===== config.mk =====
export PLATFORM = ihp-sg13g2
export DESIGN_NAME = wm_panel_ctrl
export DESIGN_NICKNAME = d
export VERILOG_FILES = /design/src/rtl/wm_panel_ctrl.sv
export SDC_FILE = /design/constraint.sdc
export NUM_CORES = 1
export LEC_CHECK = 0
export ABC_AREA = 0
export BUFFER_PORTS_ARGS = -buffer_cell sg13g2_buf_2
export CORE_MARGIN = 20
export CORE_UTILIZATION = 41
export CTS_CLUSTER_DIAMETER = 30
export DETAILED_ROUTE_END_ITERATION = 10
export PLACE_DENSITY = 0.6
export SLEW_MARGIN = 20
export SYNTH_ARGS = -nofsm -noshare
export SYNTH_HDL_FRONTEND = slang
export SYNTH_SLANG_ARGS = --single-unit

===== constraint.sdc =====
create_clock -name clk -period 2 [get_ports clk]
set_clock_uncertainty 0.05 [all_clocks]
set_input_delay 0.3 -clock clk [delete_from_list [all_inputs] [get_ports clk]]
set_output_delay 0.3 -clock clk [all_outputs]
set_load 0.02 [all_outputs]

===== src/rtl/wm_panel_ctrl.sv =====
// Washing-machine front-panel controller: button conditioning, user settings
// and the wash/rinse/dry sequencer whose outputs feed the LED display block.
module wm_panel_ctrl #(
  parameter int DEBOUNCE_CYC = 16,
  parameter int PHASE_CYC    = 64
) (
  input  logic       clk,
  input  logic       rstn,
  input  logic       btn_course,
  input  logic       btn_water,
  input  logic       btn_temp,
  input  logic       btn_start,
  output logic [2:0] course_sel,
  output logic [1:0] water_lvl,
  output logic [1:0] temp_sel,
  output logic       running,
  output logic [2:0] phase,
  output logic       done
);

  localparam int DB_W = $clog2(DEBOUNCE_CYC);
  localparam int PH_W = $clog2(PHASE_CYC);
  localparam logic [DB_W-1:0] DB_LAST = DB_W'(DEBOUNCE_CYC - 1);
  localparam logic [PH_W-1:0] PH_LAST = PH_W'(PHASE_CYC - 1);

  typedef enum logic [2:0] {S_IDLE, S_WASH, S_RINSE, S_DRY, S_DONE} state_t;

  function automatic logic [2:0] next_course(input logic [2:0] cur);
    case (cur)
      3'b111:  next_course = 3'b100;
      3'b100:  next_course = 3'b010;
      3'b010:  next_course = 3'b001;
      3'b001:  next_course = 3'b110;
      3'b110:  next_course = 3'b011;
      default: next_course = 3'b111;
    endcase
  endfunction

  // Shared by water level and temperature: 01 -> 10 -> 11 -> 01.
  function automatic logic [1:0] next_level(input logic [1:0] cur);
    case (cur)
      2'b01:   next_level = 2'b10;
      2'b10:   next_level = 2'b11;
      default: next_level = 2'b01;
    endcase
  endfunction

  function automatic state_t phase_after(input state_t cur, input logic [2:0] sel);
    phase_after = S_DONE;
    case (cur)
      S_IDLE: begin
        if (sel[2])      phase_after = S_WASH;
        else if (sel[1]) phase_after = S_RINSE;
        else if (sel[0]) phase_after = S_DRY;
      end
      S_WASH: begin
        if (sel[1])      phase_after = S_RINSE;
        else if (sel[0]) phase_after = S_DRY;
      end
      S_RINSE: begin
        if (sel[0])      phase_after = S_DRY;
      end
      default: phase_after = S_DONE;
    endcase
  endfunction

  logic [3:0]      raw;
  logic [3:0]      sync_p0, sync_p1, stable_p2, stable_p3, press_p3;
  logic [DB_W-1:0] db_cnt [4];

  assign raw = {btn_start, btn_temp, btn_water, btn_course};

  // p0/p1: synchroniser, p2: debounced level, p3: rising-edge press pulse
  always_ff @(posedge clk) begin
    if (!rstn) begin
      sync_p0   <= '0;
      sync_p1   <= '0;
      stable_p2 <= '0;
      stable_p3 <= '0;
      press_p3  <= '0;
      for (int i = 0; i < 4; i++) db_cnt[i] <= '0;
    end else begin
      sync_p0   <= raw;
      sync_p1   <= sync_p0;
      stable_p3 <= stable_p2;
      press_p3  <= stable_p2 & ~stable_p3;
      for (int i = 0; i < 4; i++) begin
        if (sync_p1[i] == stable_p2[i]) begin
          db_cnt[i] <= '0;
        end else if (db_cnt[i] == DB_LAST) begin
          stable_p2[i] <= ~stable_p2[i];
          db_cnt[i]    <= '0;
        end else begin
          db_cnt[i] <= db_cnt[i] + DB_W'(1);
        end
      end
    end
  end

  logic press_course, press_water, press_temp, press_start;
  assign press_course = press_p3[0];
  assign press_water  = press_p3[1];
  assign press_temp   = press_p3[2];
  assign press_start  = press_p3[3];

  state_t          state, state_nxt;
  logic [PH_W-1:0] timer, timer_nxt;
  logic [2:0]      phase_nxt;
  logic            running_nxt;

  always_comb begin
    state_nxt   = state;
    timer_nxt   = '0;
    phase_nxt   = 3'b000;
    running_nxt = 1'b0;
    case (state)
      S_IDLE: begin
        if (press_start) state_nxt = phase_after(S_IDLE, course_sel);
      end
      S_WASH, S_RINSE, S_DRY: begin
        // Abort takes priority over the terminal count.
        if (press_start)          state_nxt = S_IDLE;
        else if (timer == PH_LAST) state_nxt = phase_after(state, course_sel);
        else                       timer_nxt = timer + PH_W'(1);
      end
      default: state_nxt = S_IDLE;
    endcase
    case (state_nxt)
      S_WASH:  begin phase_nxt = 3'b100; running_nxt = 1'b1; end
      S_RINSE: begin phase_nxt = 3'b010; running_nxt = 1'b1; end
      S_DRY:   begin phase_nxt = 3'b001; running_nxt = 1'b1; end
      default: ;
    endcase
  end

  always_ff @(posedge clk) begin
    if (!rstn) begin
      state      <= S_IDLE;
      timer      <= '0;
      running    <= 1'b0;
      phase      <= 3'b000;
      done       <= 1'b0;
      course_sel <= 3'b111;
      water_lvl  <= 2'b10;
      temp_sel   <= 2'b01;
    end else begin
      state   <= state_nxt;
      timer   <= timer_nxt;
      running <= running_nxt;
      phase   <= phase_nxt;
      done    <= (state_nxt == S_DONE);
      // Setting presses outside IDLE, or alongside start, are dropped.
      if (state == S_IDLE && !press_start) begin
        if (press_course) course_sel <= next_course(course_sel);
        if (press_water)  water_lvl  <= next_level(water_lvl);
        if (press_temp)   temp_sel   <= next_level(temp_sel);
      end
    end
  end

endmodule


==> key figures, run 1 <==
Status
  • Run status: finished, final reports clean

Min path
  • Hold Crit Class: input pin to register
  • Hold Path Origin: btn_start

Setup path
  • R2R Path Start: timer[0]
  • Startpoint Class: register
  • CP top delay family: simple AND/OR/NAND/NOR gates
  • Crit path DAT: 1340 ps
  • Critical-path top delay cell: dfrbpq_1
  • Slowest stage delay, CP: 230 ps
  • Setup crit end kind: register
  • CP Data Required Time: 2060 ps
  • Max Fanout on Critical Path: 5
  • Crit. Startpoint: timer[0]
  • Crit-path cells: and4_2, nand3_1, mux2_1, nor3_2, and3_1
  • Crit Path Category: register to register
  • CP bufs+invs: 0

Timing
  • Rel. slew slack: 86.8%
  • Slew @ Worst Pin: 331 ps
  • Final setup viols: 0
  • Min Hold Slack: 169 ps
  • Setup TNS: 0 ps
  • RSZ-0062 raised after global routing: false
  • Final worst path period share: 64.0%
  • PnR worst setup slack: 721 ps
  • Max-fanout violation count: 0
  • Fmax achieved: 0.782 GHz
  • Max-slew violation count: 0
  • Final Hold Fails: 0
  • Final min period: 1280 ps

Clocking
  • Setup bufs post-CTS: 0
  • CTS resizes: 0
  • Clock Tree Buf Depth: 2
  • CTS tree: done
  • Clock transition at the registers of the reported paths: 50 ps
  • Skew-Pair Late Insertion Delay: 230 ps
  • Root Driver: buf_4
  • Total CTS buffers: 9
  • H-tree levels: 3
  • Clock sinks: 56
  • Hold Buf Count CTS: 0

Route
  • Final wirelength: 5.24 mm
  • Number of remaining DRC errors: 0
  • Drt first pass iters: 4
  • Drt via density: 5.04
  • Starting DRT DRC Count: 69
  • Drt wl/cell: 17.3 um
  • Vias: 1526
  • ANT nets after route: 0

Placed design
  • Gp weighted congestion: 0.477
  • Area after DPL: 4940 um2
  • IO Port Bufs: 17
  • DP HPWL: 3.97 mm
  • Setup WS pre-CTS: 736 ps
  • # placed instances: 294

Synthesis
  • Register bit total from synthesis: 56
  • Sequential area share after synthesis: 62.6%
  • Primary FF master, synth: dfrbpq_1
  • Synth Instances: 222
  • Post-Synthesis Cell Area: 4380 um2
  • Yosys cell types: 26
  • Syn Area/Cell: 19.7 um2
  • Synth Warn #: 1

GRT
  • Vias in the first global route: 1506
  • Initial antenna violation count: 0
  • First-pass GRT wire length: 8.73 mm
  • Largest net degree at the start of global routing: 9
  • GRT overflow: 0
  • GRT Overall Usage: 3.93%

Layout
  • Post-route insts no fill: 303
  • Antenna diodes: 0
  • Final Net Count: 311
  • Post-layout util: 50.0%
  • Share of layout cells above drive strength 1: 9.57%
  • Design Area, Final: 5070 um2
  • Area delta synth->final: 15.6%
  • Commonest non-fill, non-tap cells in the layout: 56 x dfrbpq_1, 56 x tiehi, 29 x nor2_1

Power and ir drop
  • VDD IR max: 3.17 mV
  • Overall power: 1.95 mW
  • Static Leakage: 334 nW
  • Power Dens Cells: 385 nW/um2

Die
  • IO Count: 18
  • Core Region: 10100 um2
  • Die Ht: 143 um
  • FP Rows: 26
  • Initial core utilization: 43.2%
  • Die area: 20600 um2
  • N_taps: 0
  • Die X: 143 um

Flow run
  • Number of max-cap violations: 0
[cell families after synthesis]
logic type | count (synthesis) | share of synthesized area, %
buffers and inverters | 10 | 1.45
muxes | 6 | 2.48
other | 1 | 0.166
AOI/OAI and AO/OA | 17 | 3.64
DFF | 56 | 62.6
xor gates and xnor gates | 23 | 7.62
and+or+nand+nor | 109 | 22.1
[where the power goes]
part           switching, mW  internal (mW)  total, mW
Sequential           0.00617           1.51       1.52
Combinational         0.0341         0.0181     0.0523
Clock                  0.215          0.166      0.381
Total                  0.255           1.70       1.95
[cells in the mapped netlist (all sizes together), types with 6 or more instances]
library cell	count	share of area (%)
a21oi	9	1.9
and2	19	3.9
dfrbpq	56	63
mux2	6	2.5
nand2	15	2.5
nand3	12	2.5
nand4	6	1.5
nor2	29	4.8
nor2b	7	1.4
nor3	8	1.8
o21ai	6	1.2
xnor2	7	2.3
xor2	16	5.3
[flip-flops by register name (all words and copies together), names as in the netlist, 3 cells and up]
name / cells
course_sel: 3
db_cnt: 16
phase: 3
press_p3: 4
stable_p2: 4
stable_p3: 4
sync_p0: 4
sync_p1: 4
timer: 6
[area by class of cell]
cell class,count,area (um2)
Sequential cell,56,2740
Tie cell,56,406
Fill cell,581,5070
Inverter,5,27.2
Timing Repair Buffer,22,191
Clock buffer,9,131
Multi-Input combinational cell,155,1570
[final timing paths]
kind	end	cells past startpoint	slack (ps)
setup / recovery	phase[2]	5	720
hold / removal	sync_p0[3]	2	170
setup reg to reg	phase[2]	5	720
hold reg to reg	press_p3[1]	1	180
[metal layers]
metal	vias up	part of all wire, %	routed length, um	GRT usage [%]
Metal5	-	0	0	0
Metal4	0	1.3	66	0
Metal3	14	44	2290	6.18
Metal2	619	55	2880	9.98
Metal1	893	-	-	-
Power figures use the tool's default switching activity.
==> run 2, diff against run 1 <==
clock period = 1.2 ns   (was 2 ns; I/O delays follow)
==> key figures, run 2 (synthesis results as in run 1) <==
Status
  • Run status: finished, final reports clean

Layout
  • Share of layout cells above drive strength 1: 11.0%
  • Filler Cell Count: 589
  • Antenna diodes: 0
  • Area delta synth->final: 18.3%
  • Max reg flops: 16
  • Design Area, Final: 5190 um2
  • Post-route insts no fill: 317
  • Final Net Count: 325
  • Top flop regs: db_cnt x16, timer x6
  • Commonest non-fill, non-tap cells in the layout: 56 x tiehi, 55 x dfrbpq_1, 29 x nor2_1
  • Most common cell after layout, fill and taps aside: tiehi
  • Biggest register: db_cnt

Placed design
  • IO Port Bufs: 17
  • DP HPWL: 4.01 mm
  • # placed instances: 303
  • Area after DPL: 5000 um2
  • Gp weighted congestion: 0.476
  • Setup WS pre-CTS: 57.8 ps

Power and ir drop
  • Static Leakage: 326 nW
  • Overall power: 3.27 mW
  • Power Dens Cells: 630 nW/um2
  • VDD IR max: 3.72 mV

Min path
  • Hold path depth: 2
  • Hold EP: sync_p0[2]
  • Hold Path Origin: btn_temp
  • Hold Crit Class: input pin to register

Setup path
  • Crit Path Category: register to register
  • Critical-path top delay cell: dfrbpq_1
  • CP top delay family: simple AND/OR/NAND/NOR gates
  • Crit path DAT: 1190 ps
  • Crit-path cells: nor2b_2, nand4_1, a21oi_1, nor3_2, buf_1, nor3_2
  • Max Fanout on Critical Path: 6
  • Flop2flop setup slack: 60 ps
  • R2R Path Start: state[0]
  • Reg2reg end: phase[1]
  • CP Data Required Time: 1250 ps
  • Setup crit end kind: register
  • Critical Path Most Common Cell: nor3_2
  • Slowest stage delay, CP: 240 ps
  • CP bufs+invs: 1
  • R2R depth: 6
  • Startpoint Class: register

Clocking
  • Total CTS buffers: 9
  • CTS tree: done
  • Skew-Pair Late Insertion Delay: 230 ps
  • Clock transition at the registers of the reported paths: 50 ps
  • H-tree levels: 3
  • Clock sinks: 56
  • Root Driver: buf_4
  • Clock Tree Buf Depth: 2

Die
  • IO Count: 18
  • FP Rows: 26
  • Initial core utilization: 43.2%
  • Die Ht: 143 um
  • Core Region: 10100 um2
  • N_taps: 0
  • Die area: 20600 um2
  • Die X: 143 um

Timing
  • Final setup viols: 0
  • Max-slew violation count: 0
  • Slew @ Worst Pin: 240 ps
  • Fmax achieved: 0.879 GHz
  • Rel. slew slack: 90.4%
  • Final min period: 1140 ps
  • Min Hold Slack: 49.8 ps
  • Final worst path period share: 94.8%
  • RSZ-0062 raised after global routing: true
  • PnR worst setup slack: 62.2 ps
  • Max-fanout violation count: 0
  • Final Hold Fails: 0

Route
  • Number of remaining DRC errors: 0
  • Final wirelength: 5.44 mm
  • Drt first pass iters: 4
  • Top sig layer: Metal4
  • WL Metal4: 74 um
  • Metal3 Routed Length: 2.33 mm
  • Drt wl/cell: 17.1 um
  • ANT nets after route: 0
  • Drt via density: 4.88
  • Starting DRT DRC Count: 66
  • Metal2 WL: 3.03 mm
  • Vias: 1546

GRT
  • GRT Overall Usage: 3.94%
  • GRT overflow: 0
  • First-pass GRT wire length: 8.96 mm
  • Vias in the first global route: 1605
  • Initial antenna violation count: 0
  • Largest net degree at the start of global routing: 9

Flow run
  • Number of max-cap violations: 0
## run 2: layout make-up
type	instances	area [um2]	share of cell area, %
Sequential cell	56	2750	52.9
Multi-Input combinational cell	155	1580	30.5
Tie cell	56	406	7.83
Timing Repair Buffer	36	298	5.74
Clock buffer	9	131	2.52
Inverter	5	27.2	0.525
## run 2: routing by layer
metal / global-route usage, % / up-vias
Metal2: 10.0 / 617
Metal1: - / 921
Metal4: 0 / 0
Metal5: 0 / -
Metal3: 6.21 / 8
## run 2: where the power goes
part / switching, mW / internal [mW]
logic: 0.0610 / 0.0361
clock network: 0.365 / 0.277
registers: 0.00995 / 2.52
## run 2: repair_timing
item,4_1_cts,5_1_grt
hold buffers,0,0
endpoints found under the setup margin,0,5
endpoints found under the hold margin,0,0
gates resized for setup,0,5
setup buffers,0,5
## run 2: worst max path at each step
stage | startpoint | to | slack, ps | depth (start not counted)
after floorplan | timer[0] | phase[2] | 40 | 5
after global placement | timer[2] | phase[2] | 70 | 5
after detailed placement | timer[2] | phase[2] | 60 | 5
after CTS | timer[2] | phase[2] | 40 | 5
after global routing | timer[2] | phase[1] | -20 | 6
final | state[0] | phase[1] | 60 | 6
## run 2: through the flow
| stage | setup TNS, ps | util [%] |
|---|---|---|
| global placement | 0 | 49.3 |
| finish | 0 | 51.1 |
| floorplan | 0 | - |
| CTS | 0 | 50.6 |
| global route | -22.1 | 51.1 |
| detailed placement | 0 | 49.3 |
==> run 3, diff against run 2 <==
PLACE_DENSITY = unset   (was 0.6)
SLEW_MARGIN = 5   (was 20)
==> key figures, run 3 (synthesis results as in run 1) <==
Status
  • Run status: finished, final reports clean

Die
  • N_taps: 0
  • Core Region: 10100 um2
  • IO Count: 18
  • Die X: 143 um
  • Die area: 20600 um2
  • FP Rows: 26
  • Die Ht: 143 um
  • Initial core utilization: 43.2%

Setup path
  • R2R Path Start: timer[2]
  • Crit. Startpoint: timer[2]
  • Crit Path Category: register to register
  • Startpoint Class: register
  • CP Data Required Time: 1260 ps
  • Max Fanout on Critical Path: 4
  • Flop2flop setup slack: 50 ps
  • Crit path DAT: 1210 ps
  • Setup crit end kind: register

GRT
  • First-pass GRT wire length: 8.81 mm
  • Vias in the first global route: 1603
  • GRT overflow: 0
  • Largest net degree at the start of global routing: 9
  • Initial antenna violation count: 0
  • GRT Overall Usage: 3.92%

Layout
  • Final Net Count: 317
  • Share of layout cells above drive strength 1: 10.4%
  • Biggest register: db_cnt
  • Commonest non-fill, non-tap cells in the layout: 56 x tiehi, 55 x dfrbpq_1, 29 x nor2_1
  • Area delta synth->final: 16.8%
  • Antenna diodes: 0
  • Max reg flops: 16
  • Top flop regs: db_cnt x16, timer x6
  • Most common cell after layout, fill and taps aside: tiehi
  • Design Area, Final: 5120 um2

Timing
  • Max-fanout violation count: 0
  • Fmax achieved: 0.872 GHz
  • Rel. slew slack: 90.9%
  • Max-slew violation count: 0
  • RSZ-0062 raised after global routing: false
  • Final min period: 1150 ps
  • Final worst path period share: 95.5%
  • Final Hold Fails: 0
  • Slew @ Worst Pin: 227 ps
  • Final setup viols: 0
  • Setup TNS: 0 ps
  • Min Hold Slack: 50.5 ps

Clocking
  • Hold Buf Count CTS: 0
  • Clock Tree Buf Depth: 2
  • CTS tree: done
  • Skew-Pair Late Insertion Delay: 230 ps
  • H-tree levels: 3
  • Root Driver: buf_4
  • Clock transition at the registers of the reported paths: 50 ps
  • Clock sinks: 56
  • Total CTS buffers: 9

Min path
  • Hold Crit Class: input pin to register
  • Hold Path Origin: btn_water

Power and ir drop
  • Static Leakage: 331 nW
  • Overall power: 3.26 mW
  • VDD IR max: 5.75 mV
  • Power Dens Cells: 638 nW/um2

Route
  • Number of remaining DRC errors: 0
  • Starting DRT DRC Count: 59
  • Drt via density: 5.02
  • ANT nets after route: 0
  • Drt first pass iters: 4
  • Drt wl/cell: 17.0 um
  • Final wirelength: 5.26 mm
  • Vias: 1552

Placed design
  • DP HPWL: 4.00 mm
  • Area after DPL: 4970 um2
  • Gp weighted congestion: 0.471
  • IO Port Bufs: 17

Flow run
  • Number of max-cap violations: 0
-- run 3: cell types whose count changed in the layout (fill, tap and decap cells not counted), sizes merged --
cell  previous run  this run
buf             45        37
-- run 3: layout make-up --
| class | instances | area, um2 |
|---|---|---|
| fillers | 587 | 5020 |
| flip-flops and latches | 56 | 2750 |
| multi-input cells | 155 | 1570 |
| tie cells | 56 | 406 |
| repair buffers | 28 | 236 |
| clock buffers | 9 | 131 |
| inverters | 5 | 27.2 |
-- run 3: final timing paths --
kind,cells after the start,endpoint
max reg2reg,5,phase[2]
min reg2reg,1,press_p3[2]
max,5,phase[2]
min,2,sync_p0[1]
-- run 3: worst max-delay path, stage by stage (launching register included) --
cell and delay, ps:
dfrbpq_1 210, and4_2 220, nand3_1 110, mux2_1 170
nor3_2 120, and3_1 140
-- run 3: repair_timing --
item	CTS	global route
gates resized for setup	0	3
setup endpoints to repair	0	4
setup buffers	0	1
-- run 3: layer usage --
layer	global-route usage (%)	wire length [um]	share of wire (%)
Metal2	9.68	2900	55
Metal3	6.39	2330	44
Metal5	0	0	0
Metal4	0	31	0.59
-- run 3: power breakdown --
group / internal (mW) / switching, mW
clock network: 0.277 / 0.367
registers: 2.52 / 0.00986
logic: 0.0320 / 0.0577
-- run 3: per-stage QoR --
| step | cells | setup slack (ps) | util [%] |
|---|---|---|---|
| after floorplan | 277 | 36.4 | - |
| after CTS | 308 | 4.23 | 50.3 |
| after detailed placement | 299 | 32.0 | 49.0 |
| after global routing | 309 | 0.736 | 50.5 |
| after global placement | 299 | 56.4 | 49.0 |
| final | 309 | 53.7 | 50.5 |
